$ cat src/rtl/rega_multizona_if.sv
// rtl/rega_multizona_if.sv - Sensor inputs and valve/status outputs of the multi-zone irrigation controller
interface rega_multizona_if #(
  parameter int ZONES = 4,
  parameter int CNT_W = 8
);
  localparam int IDX_W = $clog2(ZONES);

  logic             H, M, L;
  logic [ZONES-1:0] Us;
  logic             Ua, T;
  logic             Ve, Al, Bs, Vs;
  logic [ZONES-1:0] Zona_sel;
  logic [IDX_W-1:0] Zona_idx;
  logic [CNT_W-1:0] Tempo_restante;
  logic             Ocupado;

  modport master (
    output H, M, L, Us, Ua, T,
    input  Ve, Al, Bs, Vs, Zona_sel, Zona_idx, Tempo_restante, Ocupado
  );

  modport slave (
    input  H, M, L, Us, Ua, T,
    output Ve, Al, Bs, Vs, Zona_sel, Zona_idx, Tempo_restante, Ocupado
  );
endinterface

$ cat src/rtl/rega_multizona.sv
// rtl/rega_multizona.sv - Round-robin multi-zone irrigation FSM with tank inlet hysteresis and level alarm
module rega_multizona #(
  parameter int ZONES    = 4,
  parameter int TICK_DIV = 50000000,
  parameter int ASP_TIME = 30,
  parameter int GOT_TIME = 60,
  parameter int GAP_TIME = 2,
  parameter int CNT_W    = 8
) (
  input  logic           clock,
  input  logic           Rst,
  rega_multizona_if.slave bus
);
  localparam int IDX_W = $clog2(ZONES);
  localparam int PW    = $clog2(TICK_DIV);

  typedef enum logic [1:0] {OCIOSO, IRRIGA, PAUSA, ERRO} state_t;

  state_t           state_q, state_d;
  logic [PW-1:0]    presc_q;
  logic [IDX_W-1:0] ptr_q, ptr_d, zone_q, zone_d, cand;
  logic             spr_q, spr_d;
  logic [CNT_W-1:0] tmr_q, tmr_d, gap_q, gap_d, rem_q, rem_d;
  logic             ve_q, ve_d, al_q, al_d, bs_q, bs_d, vs_q, vs_d, ocup_q, ocup_d;
  logic [ZONES-1:0] sel_q, sel_d;
  logic [2:0]       hml;
  logic             tick, lvl_ok, crit, spr_now, req_now, req_act, found;

  function automatic logic [IDX_W-1:0] wrap_add(input logic [IDX_W-1:0] a, input int b);
    int s;
    s = int'(a) + b;
    if (s >= ZONES) s = s - ZONES;
    return IDX_W'(s);
  endfunction

  assign tick    = (presc_q == PW'(TICK_DIV - 1));
  assign hml     = {bus.H, bus.M, bus.L};
  assign lvl_ok  = hml inside {3'b000, 3'b001, 3'b011, 3'b111};
  assign crit    = (hml == 3'b000);
  assign spr_now = !bus.T && !bus.Ua;
  assign req_now = spr_now ? bus.M : bus.L;
  assign req_act = spr_q ? bus.M : bus.L;

  // Scan downward so the last hit, i.e. the one closest above the pointer, wins.
  always_comb begin
    found = 1'b0;
    cand  = ptr_q;
    for (int i = ZONES - 1; i >= 0; i--) begin
      if (bus.Us[wrap_add(ptr_q, i)]) begin
        found = 1'b1;
        cand  = wrap_add(ptr_q, i);
      end
    end
  end

  always_comb begin
    state_d = state_q;
    ptr_d   = ptr_q;
    zone_d  = zone_q;
    spr_d   = spr_q;
    tmr_d   = tmr_q;
    gap_d   = gap_q;
    if (!lvl_ok) begin
      state_d = ERRO;
    end else begin
      case (state_q)
        OCIOSO: if (found && req_now) begin
          state_d = IRRIGA;
          zone_d  = cand;
          spr_d   = spr_now;
          tmr_d   = spr_now ? CNT_W'(ASP_TIME) : CNT_W'(GOT_TIME);
        end
        IRRIGA: begin
          if (!bus.Us[zone_q] || !req_act || (tick && tmr_q == CNT_W'(1))) begin
            state_d = PAUSA;
            gap_d   = CNT_W'(GAP_TIME);
            ptr_d   = wrap_add(zone_q, 1);
          end else if (tick) begin
            tmr_d = tmr_q - 1'b1;
          end
        end
        PAUSA: begin
          if (gap_q == '0) state_d = OCIOSO;
          else if (tick)   gap_d   = gap_q - 1'b1;
        end
        default: if (tick) state_d = OCIOSO;
      endcase
    end

    // Inlet hysteresis: open below medium, close at high, hold in between.
    ve_d = ve_q;
    if (!bus.M) ve_d = 1'b1;
    if (bus.H)  ve_d = 1'b0;
    if (state_d == ERRO) ve_d = 1'b0;

    al_d   = (state_d == ERRO) || crit;
    bs_d   = (state_d == IRRIGA) && spr_d;
    vs_d   = (state_d == IRRIGA) && !spr_d;
    sel_d  = (state_d == IRRIGA) ? (ZONES'(1) << zone_d) : '0;
    rem_d  = (state_d == IRRIGA) ? tmr_d : '0;
    ocup_d = (state_d == IRRIGA) || (state_d == PAUSA);
  end

  always_ff @(posedge clock) begin
    if (!Rst) begin
      state_q <= OCIOSO;
      presc_q <= '0;
      ptr_q   <= '0;
      zone_q  <= '0;
      spr_q   <= 1'b0;
      tmr_q   <= '0;
      gap_q   <= '0;
      ve_q    <= 1'b0;
      al_q    <= 1'b0;
      bs_q    <= 1'b0;
      vs_q    <= 1'b0;
      sel_q   <= '0;
      rem_q   <= '0;
      ocup_q  <= 1'b0;
    end else begin
      state_q <= state_d;
      presc_q <= tick ? '0 : presc_q + 1'b1;
      ptr_q   <= ptr_d;
      zone_q  <= zone_d;
      spr_q   <= spr_d;
      tmr_q   <= tmr_d;
      gap_q   <= gap_d;
      ve_q    <= ve_d;
      al_q    <= al_d;
      bs_q    <= bs_d;
      vs_q    <= vs_d;
      sel_q   <= sel_d;
      rem_q   <= rem_d;
      ocup_q  <= ocup_d;
    end
  end

  assign bus.Ve             = ve_q;
  assign bus.Al             = al_q;
  assign bus.Bs             = bs_q;
  assign bus.Vs             = vs_q;
  assign bus.Zona_sel       = sel_q;
  assign bus.Zona_idx       = zone_q;
  assign bus.Tempo_restante = rem_q;
  assign bus.Ocupado        = ocup_q;
endmodule

$ cat src/flat_wrapper.sv
// flat-port wrapper written by rule: the top's interface ports become plain ports
module rega_multizona_flat 
#(
  parameter int ZONES    = 4,
  parameter int TICK_DIV = 50000000,
  parameter int ASP_TIME = 30,
  parameter int GOT_TIME = 60,
  parameter int GAP_TIME = 2,
  parameter int CNT_W    = 8
)
  (clock, Rst, bus_H, bus_M, bus_L, bus_Us, bus_Ua, bus_T, bus_Ve, bus_Al, bus_Bs, bus_Vs, bus_Zona_sel, bus_Zona_idx, bus_Tempo_restante, bus_Ocupado);
  rega_multizona_if #(.ZONES(ZONES), .CNT_W(CNT_W)) bus_i ();
  input  logic clock;
  input  logic Rst;
  input wire logic [$bits(bus_i.H)-1:0] bus_H;
  input wire logic [$bits(bus_i.M)-1:0] bus_M;
  input wire logic [$bits(bus_i.L)-1:0] bus_L;
  input wire logic [$bits(bus_i.Us)-1:0] bus_Us;
  input wire logic [$bits(bus_i.Ua)-1:0] bus_Ua;
  input wire logic [$bits(bus_i.T)-1:0] bus_T;
  output wire logic [$bits(bus_i.Ve)-1:0] bus_Ve;
  output wire logic [$bits(bus_i.Al)-1:0] bus_Al;
  output wire logic [$bits(bus_i.Bs)-1:0] bus_Bs;
  output wire logic [$bits(bus_i.Vs)-1:0] bus_Vs;
  output wire logic [$bits(bus_i.Zona_sel)-1:0] bus_Zona_sel;
  output wire logic [$bits(bus_i.Zona_idx)-1:0] bus_Zona_idx;
  output wire logic [$bits(bus_i.Tempo_restante)-1:0] bus_Tempo_restante;
  output wire logic [$bits(bus_i.Ocupado)-1:0] bus_Ocupado;
  assign bus_i.H = bus_H;
  assign bus_i.M = bus_M;
  assign bus_i.L = bus_L;
  assign bus_i.Us = bus_Us;
  assign bus_i.Ua = bus_Ua;
  assign bus_i.T = bus_T;
  assign bus_Ve = bus_i.Ve;
  assign bus_Al = bus_i.Al;
  assign bus_Bs = bus_i.Bs;
  assign bus_Vs = bus_i.Vs;
  assign bus_Zona_sel = bus_i.Zona_sel;
  assign bus_Zona_idx = bus_i.Zona_idx;
  assign bus_Tempo_restante = bus_i.Tempo_restante;
  assign bus_Ocupado = bus_i.Ocupado;
  rega_multizona #(.ZONES(ZONES), .TICK_DIV(TICK_DIV), .ASP_TIME(ASP_TIME), .GOT_TIME(GOT_TIME), .GAP_TIME(GAP_TIME), .CNT_W(CNT_W)) u_core (.clock(clock), .Rst(Rst), .bus(bus_i));
endmodule
$ cat config.mk
export PLATFORM = ihp-sg13g2
export DESIGN_NAME = rega_multizona_flat
export DESIGN_NICKNAME = d
export VERILOG_FILES = /design/src/rtl/rega_multizona_if.sv /design/src/rtl/rega_multizona.sv /design/src/flat_wrapper.sv
export SDC_FILE = /design/constraint.sdc
export NUM_CORES = 1
export LEC_CHECK = 0
export ABC_AREA = 1
export BUFFER_PORTS_ARGS = -buffer_cell sg13g2_buf_2
export CAP_MARGIN = 10
export CORE_ASPECT_RATIO = 2
export CORE_MARGIN = 24
export CORE_UTILIZATION = 53
export CTS_BUF_LIST = sg13g2_buf_16
export DETAILED_ROUTE_END_ITERATION = 10
export PLACE_DENSITY = 0.82
export SKIP_CTS_REPAIR_TIMING = 1
export SLEW_MARGIN = 0
export SYNTH_ARGS = -nofsm -noshare
export SYNTH_HDL_FRONTEND = slang
export SYNTH_SLANG_ARGS = --single-unit
$ cat constraint.sdc
create_clock -name clock -period 1.5 [get_ports clock]
set_input_delay 0.15 -clock clock [delete_from_list [all_inputs] [get_ports clock]]
set_output_delay 0.15 -clock clock [all_outputs]
set_load 0.1 [all_outputs]
==> results of run 1 <==
flip-flops by register name, summed over array words and instances (netlist names):
signal                     cells
u_core.bus.Al                  1
u_core.bus.Bs                  1
u_core.bus.Ocupado             1
u_core.bus.Tempo_restante      8
u_core.bus.Ve                  1
u_core.bus.Vs                  1
u_core.bus.Zona_idx            2
u_core.bus.Zona_sel            4
u_core.gap_q                   8
u_core.presc_q                26
u_core.ptr_q                   2
u_core.spr_q                   1
u_core.state_q                 2
u_core.tmr_q                   8
cells in the mapped netlist, types with 3 or more instances:
cell type,instances,area share [%]
nor2_1,67,7.8
o21ai_1,26,3.8
dfrbpq_1,66,52
and2_1,7,1.0
nor3_1,34,5.0
nor3_2,4,1.1
nand3_1,20,2.9
xor2_1,3,0.70
nor2b_1,14,2.0
nand2_1,54,6.3
nand2b_1,5,0.73
inv_1,57,5.0
buf_1,4,0.47
nor2_2,3,0.53
nor4_1,7,1.2
nand4_1,7,1.2
a21oi_1,43,6.3
through the flow:
step	std cells	power [mW]	area (sq um)	util [%]
detailed placement	637	2.794	7855	69.81
finish	709	5.244	9477	84.23
global placement	637	2.782	7855	69.81
global route	709	5.364	9477	84.23
CTS	668	5.104	8702	77.34
floorplan	496	2.667	6721	-
final cells by class:
cell class	count	area [sq um]
clock buffer	17	771.1
timing repair buffer	188	1613
sequential	66	3246
clock inverter	14	76.20
fill	347	1774
tie	66	479.0
multi-input combinational	301	2959
inverter	57	332.0
critical path: cells and delay by family, from the launching register on:
kind                   cells  cell delay [ps]
DFF                        1              190
and+or+nand+nor            9              930
AOI/OAI and AO/OA          2              240
buffers and inverters      3              330
logic make-up (layout without fill, tap and decap cells):
logic type | after synthesis | count (layout)
xor gates and xnor gates | 4 | 4
other | 1 | 66
DFF | 66 | 66
AOI/OAI and AO/OA | 71 | 71
buffers and inverters | 63 | 276
and+or+nand+nor | 226 | 226
final timing paths:
| kind | start | slack (ps) | endpoint | cells after the start |
|---|---|---|---|---|
| setup reg to reg | u_core.presc_q[1]$_SDFF_PP0_ | -310 | u_core.tmr_q[6]$_SDFF_PN0_ | 14 |
| hold / removal | bus_H | 80 | u_core.bus.Ve$_SDFFE_PP0N_ | 2 |
| setup / recovery | u_core.presc_q[1]$_SDFF_PP0_ | -310 | u_core.tmr_q[6]$_SDFF_PN0_ | 14 |
| hold reg to reg | u_core.gap_q[4]$_SDFFE_PN0P_ | 330 | u_core.gap_q[4]$_SDFFE_PN0P_ | 2 |
metal layers:
layer   track usage, %  share of wire, %  routed length, um  vias up
Metal2           21.69                54               9864     1965
Metal4           1.096                14               2501        7
Metal1               -                 -                  -     1955
Metal3           7.786                32               5758      334
Metal5               0              0.10                 19        -
report_power, final:
part	internal, mW	switching [mW]
logic	0.155	0.296
clock network	1.66	0.676
registers	2.43	0.0239
==> run metrics, run 1 <==
commonest non-fill, non-tap cell in the layout buf_1; PD cells 553.3 nW/um^2; Peak Freq 553.7 MHz; crit start category flip-flop; Min Hold Slack 78.64 ps; die footprint 25040 sq um; Hold WC Path Type input pin to flip-flop; gr ovfl total 0; Antenna Cells 0; total CTS buffers 17; VDD IR-drop max 7.060 mV; CTS tree built; residual DRC count 0; Layout Nets 708; die width 124.5 um; post-synthesis cell count 431; dpl hpwl 9581 um; sequential area share after synthesis 52.06%; synthesized area 6211 sq um; IO Port Bufs 29; initial antenna violation count 0; yosys warns 1; max-fanout violation count 1; DRT Pass-1 Iters 5; Final Cycle Share 120.4%; Largest stage delay, worst path 190 ps; Worst-path clk slew 20 ps; Yosys cell types 24; I/O Pins 30; Worst Path Arrival 1890 ps; Setup-failing EPs final 61; post-DR wirelength/cell 25.59 um; ANT nets after route 0; crit path kind flip-flop to flip-flop; worst slew pin tran 244.1 ps; initial cell density of the core 55.20%; Critical Path, Cell by Cell nand2_2 -> nor3_2 -> nand4_1 -> buf_4 -> buf_1 -> nor2_2 -> and2_2 -> nand3_1 -> nor2b_2 -> buf_1 -> and3_1 -> nor3_2 -> o21ai_1 -> a21oi_1; gpl congestion 0.5471; vias in the first global route 3320; Sink Count 66; Top FF cell, synth dfrbpq_1; clock skew 7.927 ps; worst skew pair latency 210 ps; Tmin final 1806 ps; Max FO, Critical Path 5; Area Growth Syn to Fin 52.59%; largest net degree at the start of global routing 17; Rows 39; post-synthesis compound-gate area fraction 10.49%; status complete, but fails checks; CORE AREA 11250 sq um; main combinational cell family by area after synthesis simple AND/OR/NAND/NOR gates; Tap Count 0; Final Max Slew Viols 0; fraction of layout cells with a size suffix above 1 23.55%; xor-xnor portion of the synthesized cell area 0.9349%; LEAKAGE 198.4 nW; Critical Path RT 1580 ps; Routed WL 18140 um; most frequent cells in the layout buf_1, tiehi, inv_1, dfrbpq_1, nor2_1; first-pass GRT wire length 19800 um; Worst Setup End Kind flip-flop; Final Hold Viols 0; setup_tns -9813 ps; Crit-path slowest cell dfrbpq_2; Post-Syn Area per Cell 14.41 sq um; Simple-Gate Fraction of Synth Area 30.65%; H-Tree Depth 4; Post-Place Worst Slack -148.4 ps; drt via density 6.010; vias post-DR 4261; failing checks fanout limit, setup timing; chip height 201.1 um; clk buf depth 2; MaxCap Viol Count 0; post-synthesis mux area share 0%; Final WS setup -306.2 ps; Yosys reg bits 66; relative slew slack 90.27%; unrepaired setup endpoints after global routing true; initial DRC count 344; total track usage 7.137%; Clock Root Buffer buf_16
No activity file was read; power rests on OpenSTA's default activity.
==> inputs of run 2 (changes only) <==
ABC_AREA = unset   (was 1)
CORE_UTILIZATION = 54   (was 53)
PLACE_DENSITY = 0.83   (was 0.82)
==> run metrics, run 2 <==
initial cell density of the core 56.06%; Setup-failing EPs final 5; vias in the first global route 2998; chip height 200.8 um; yosys warns 1; max reg flops 26; CTS tree built; Final WS setup -31.42 ps; fraction of layout cells with a size suffix above 1 14.94%; post-synthesis cell count 379; worst skew pair latency 210 ps; Tap Count 0; residual DRC count 0; Crit-path slowest cell and4_2; FF-to-FF setup slack -30 ps; Max FO, Critical Path 3; failing checks fanout limit, setup timing; clock network fraction of total power 45.6%; Final Max Slew Viols 0; setup_tns -76.32 ps; clk buf depth 2; largest net degree at the start of global routing 17; clock skew 6.279 ps; worst slew pin tran 308.7 ps; unrepaired setup endpoints after global routing true; VDD IR-drop max 8.447 mV; MaxCap Viol Count 0; Worst R2R Start u_core.presc_q[3]$_SDFF_PP0_; Switching Fraction 16.64%; Peak Freq 653.0 MHz; crit start category flip-flop; total track usage 7.166%; CORE AREA 11250 sq um; most frequent cells in the layout tiehi, dfrbpq_1, nor2_1, buf_1, buf_2; status complete, but fails checks; largest area contributor in the netlist dfrbpq_1; Antenna Cells 0; share of Yosys cell area claimed by the top area cell type 51.27%; Worst Setup End Kind flip-flop; Routed WL 12590 um; initial antenna violation count 0; synth cell count leaders dfrbpq_1, nor2_1, a21oi_1; Reg with most FFs u_core.presc_q; Yosys reg bits 66; LEAKAGE 236.4 nW; vias post-DR 3277; final instance area 8366 sq um; Critical Path RT 1580 ps; DRT Pass-1 Iters 5; Area Growth Syn to Fin 32.65%; part of the power in registers 48.7%; Sw Pwr 0.8341 mW; Internal 4.179 mW; Top FF cell, synth dfrbpq_1; Final Hold Viols 0; reg2reg end u_core.tmr_q[2]$_SDFF_PN0_; count leader, synth dfrbpq_1; first-pass GRT wire length 19460 um; commonest non-fill, non-tap cell in the layout tiehi; CP top delay family simple AND/OR/NAND/NOR gates; Hold WC Path Type input pin to flip-flop; placed inst area 7332 sq um; post-DR wirelength/cell 22.93 um; Setup crit end u_core.tmr_q[2]$_SDFF_PN0_; relative slew slack 87.69%; Clock Root Buffer buf_16; Buf/Inv on CP 1; max-fanout violation count 1; sequential area share after synthesis 51.27%; gr ovfl total 0; initial DRC count 255; Layout Nets 548; R2R depth 7; Post-Syn Area per Cell 16.64 sq um; Cells after DPL 508; Worst Path Arrival 1610 ps; Yosys cell types 34; drt via density 5.969; Rows 39; Min Hold Slack 74.47 ps; ANT nets after route 0; gpl congestion 0.5649; Final Cycle Share 102.1%; crit path kind flip-flop to flip-flop; Logic pwr share 5.7%; synthesized area 6307 sq um; dpl hpwl 9543 um; I/O Pins 30; die width 124.4 um; Synth area leaders dfrbpq_1, nor2_1, xor2_1, a21oi_1, nand3_1; die footprint 24990 sq um; Worst-path clk slew 20 ps; Largest stage delay, worst path 220 ps; Tmin final 1531 ps; total CTS buffers 17; Crit path depth 7; Critical Path, Cell by Cell and4_1 -> and4_2 -> nand4_1 -> nor4_2 -> buf_2 -> xnor2_1 -> a21oi_1; H-Tree Depth 4; IO Port Bufs 29; PD cells 599.2 nW/um^2; Finished Layout Cells 549; Sink Count 66; worst setup path start u_core.presc_q[3]$_SDFF_PP0_
-- run 2: cell families after synthesis --
kind of cell,after synthesis,share of synthesized area (%)
AOI/OAI and AO/OA,58,9.347
DFF,66,51.27
muxes,5,1.755
and+or+nand+nor,195,28.22
xor gates and xnor gates,27,6.214
other,1,0.1151
buffers and inverters,27,3.078
-- run 2: final cells by class --
class	instances	area [sq um]
clock buffers	17	771.1
clock inverters	14	76.20
fillers	496	2885
inverters	15	81.65
multi-input cells	285	2941
flip-flops and latches	66	3235
tie cells	66	479.0
repair buffers	86	782.0
-- run 2: worst min path at each step --
stage / start / endpoint / cells after the start
2_1_floorplan: bus_H / u_core.bus.Ve$_SDFFE_PP0N_ / 1
3_3_place_gp: u_core.gap_q[7]$_SDFFE_PN0P_ / u_core.gap_q[7]$_SDFFE_PN0P_ / 2
3_5_place_dp: u_core.gap_q[7]$_SDFFE_PN0P_ / u_core.gap_q[7]$_SDFFE_PN0P_ / 2
4_1_cts: bus_H / u_core.bus.Ve$_SDFFE_PP0N_ / 2
5_1_grt: bus_H / u_core.bus.Ve$_SDFFE_PP0N_ / 2
6_report: bus_H / u_core.bus.Ve$_SDFFE_PP0N_ / 2
-- run 2: power groups by stage --
stage | clock, mW | sequential [mW] | combinational (mW)
3_3_place_gp | 0 | 2.46 | 0.260
6_report | 2.29 | 2.44 | 0.285
4_1_cts | 2.31 | 2.44 | 0.268
3_5_place_dp | 0 | 2.46 | 0.265
2_1_floorplan | 0 | 2.49 | 0.148
5_1_grt | 2.39 | 2.44 | 0.312
-- run 2: stage by stage --
step | util (%) | worst slack, ps | power (mW)
after floorplan | - | 13.05 | 2.638
after global placement | 65.17 | 73.13 | 2.719
after detailed placement | 65.17 | -11.80 | 2.725
after CTS | 72.70 | -70.26 | 5.021
after global routing | 74.36 | -115.1 | 5.148
final | 74.36 | -31.42 | 5.013
-- run 2: per-layer routing --
layer / GRT usage [%] / wire (um)
Metal4: 1.899 / 1563
Metal5: 0 / 11
Metal2: 22.14 / 7365
Metal3: 6.968 / 3649
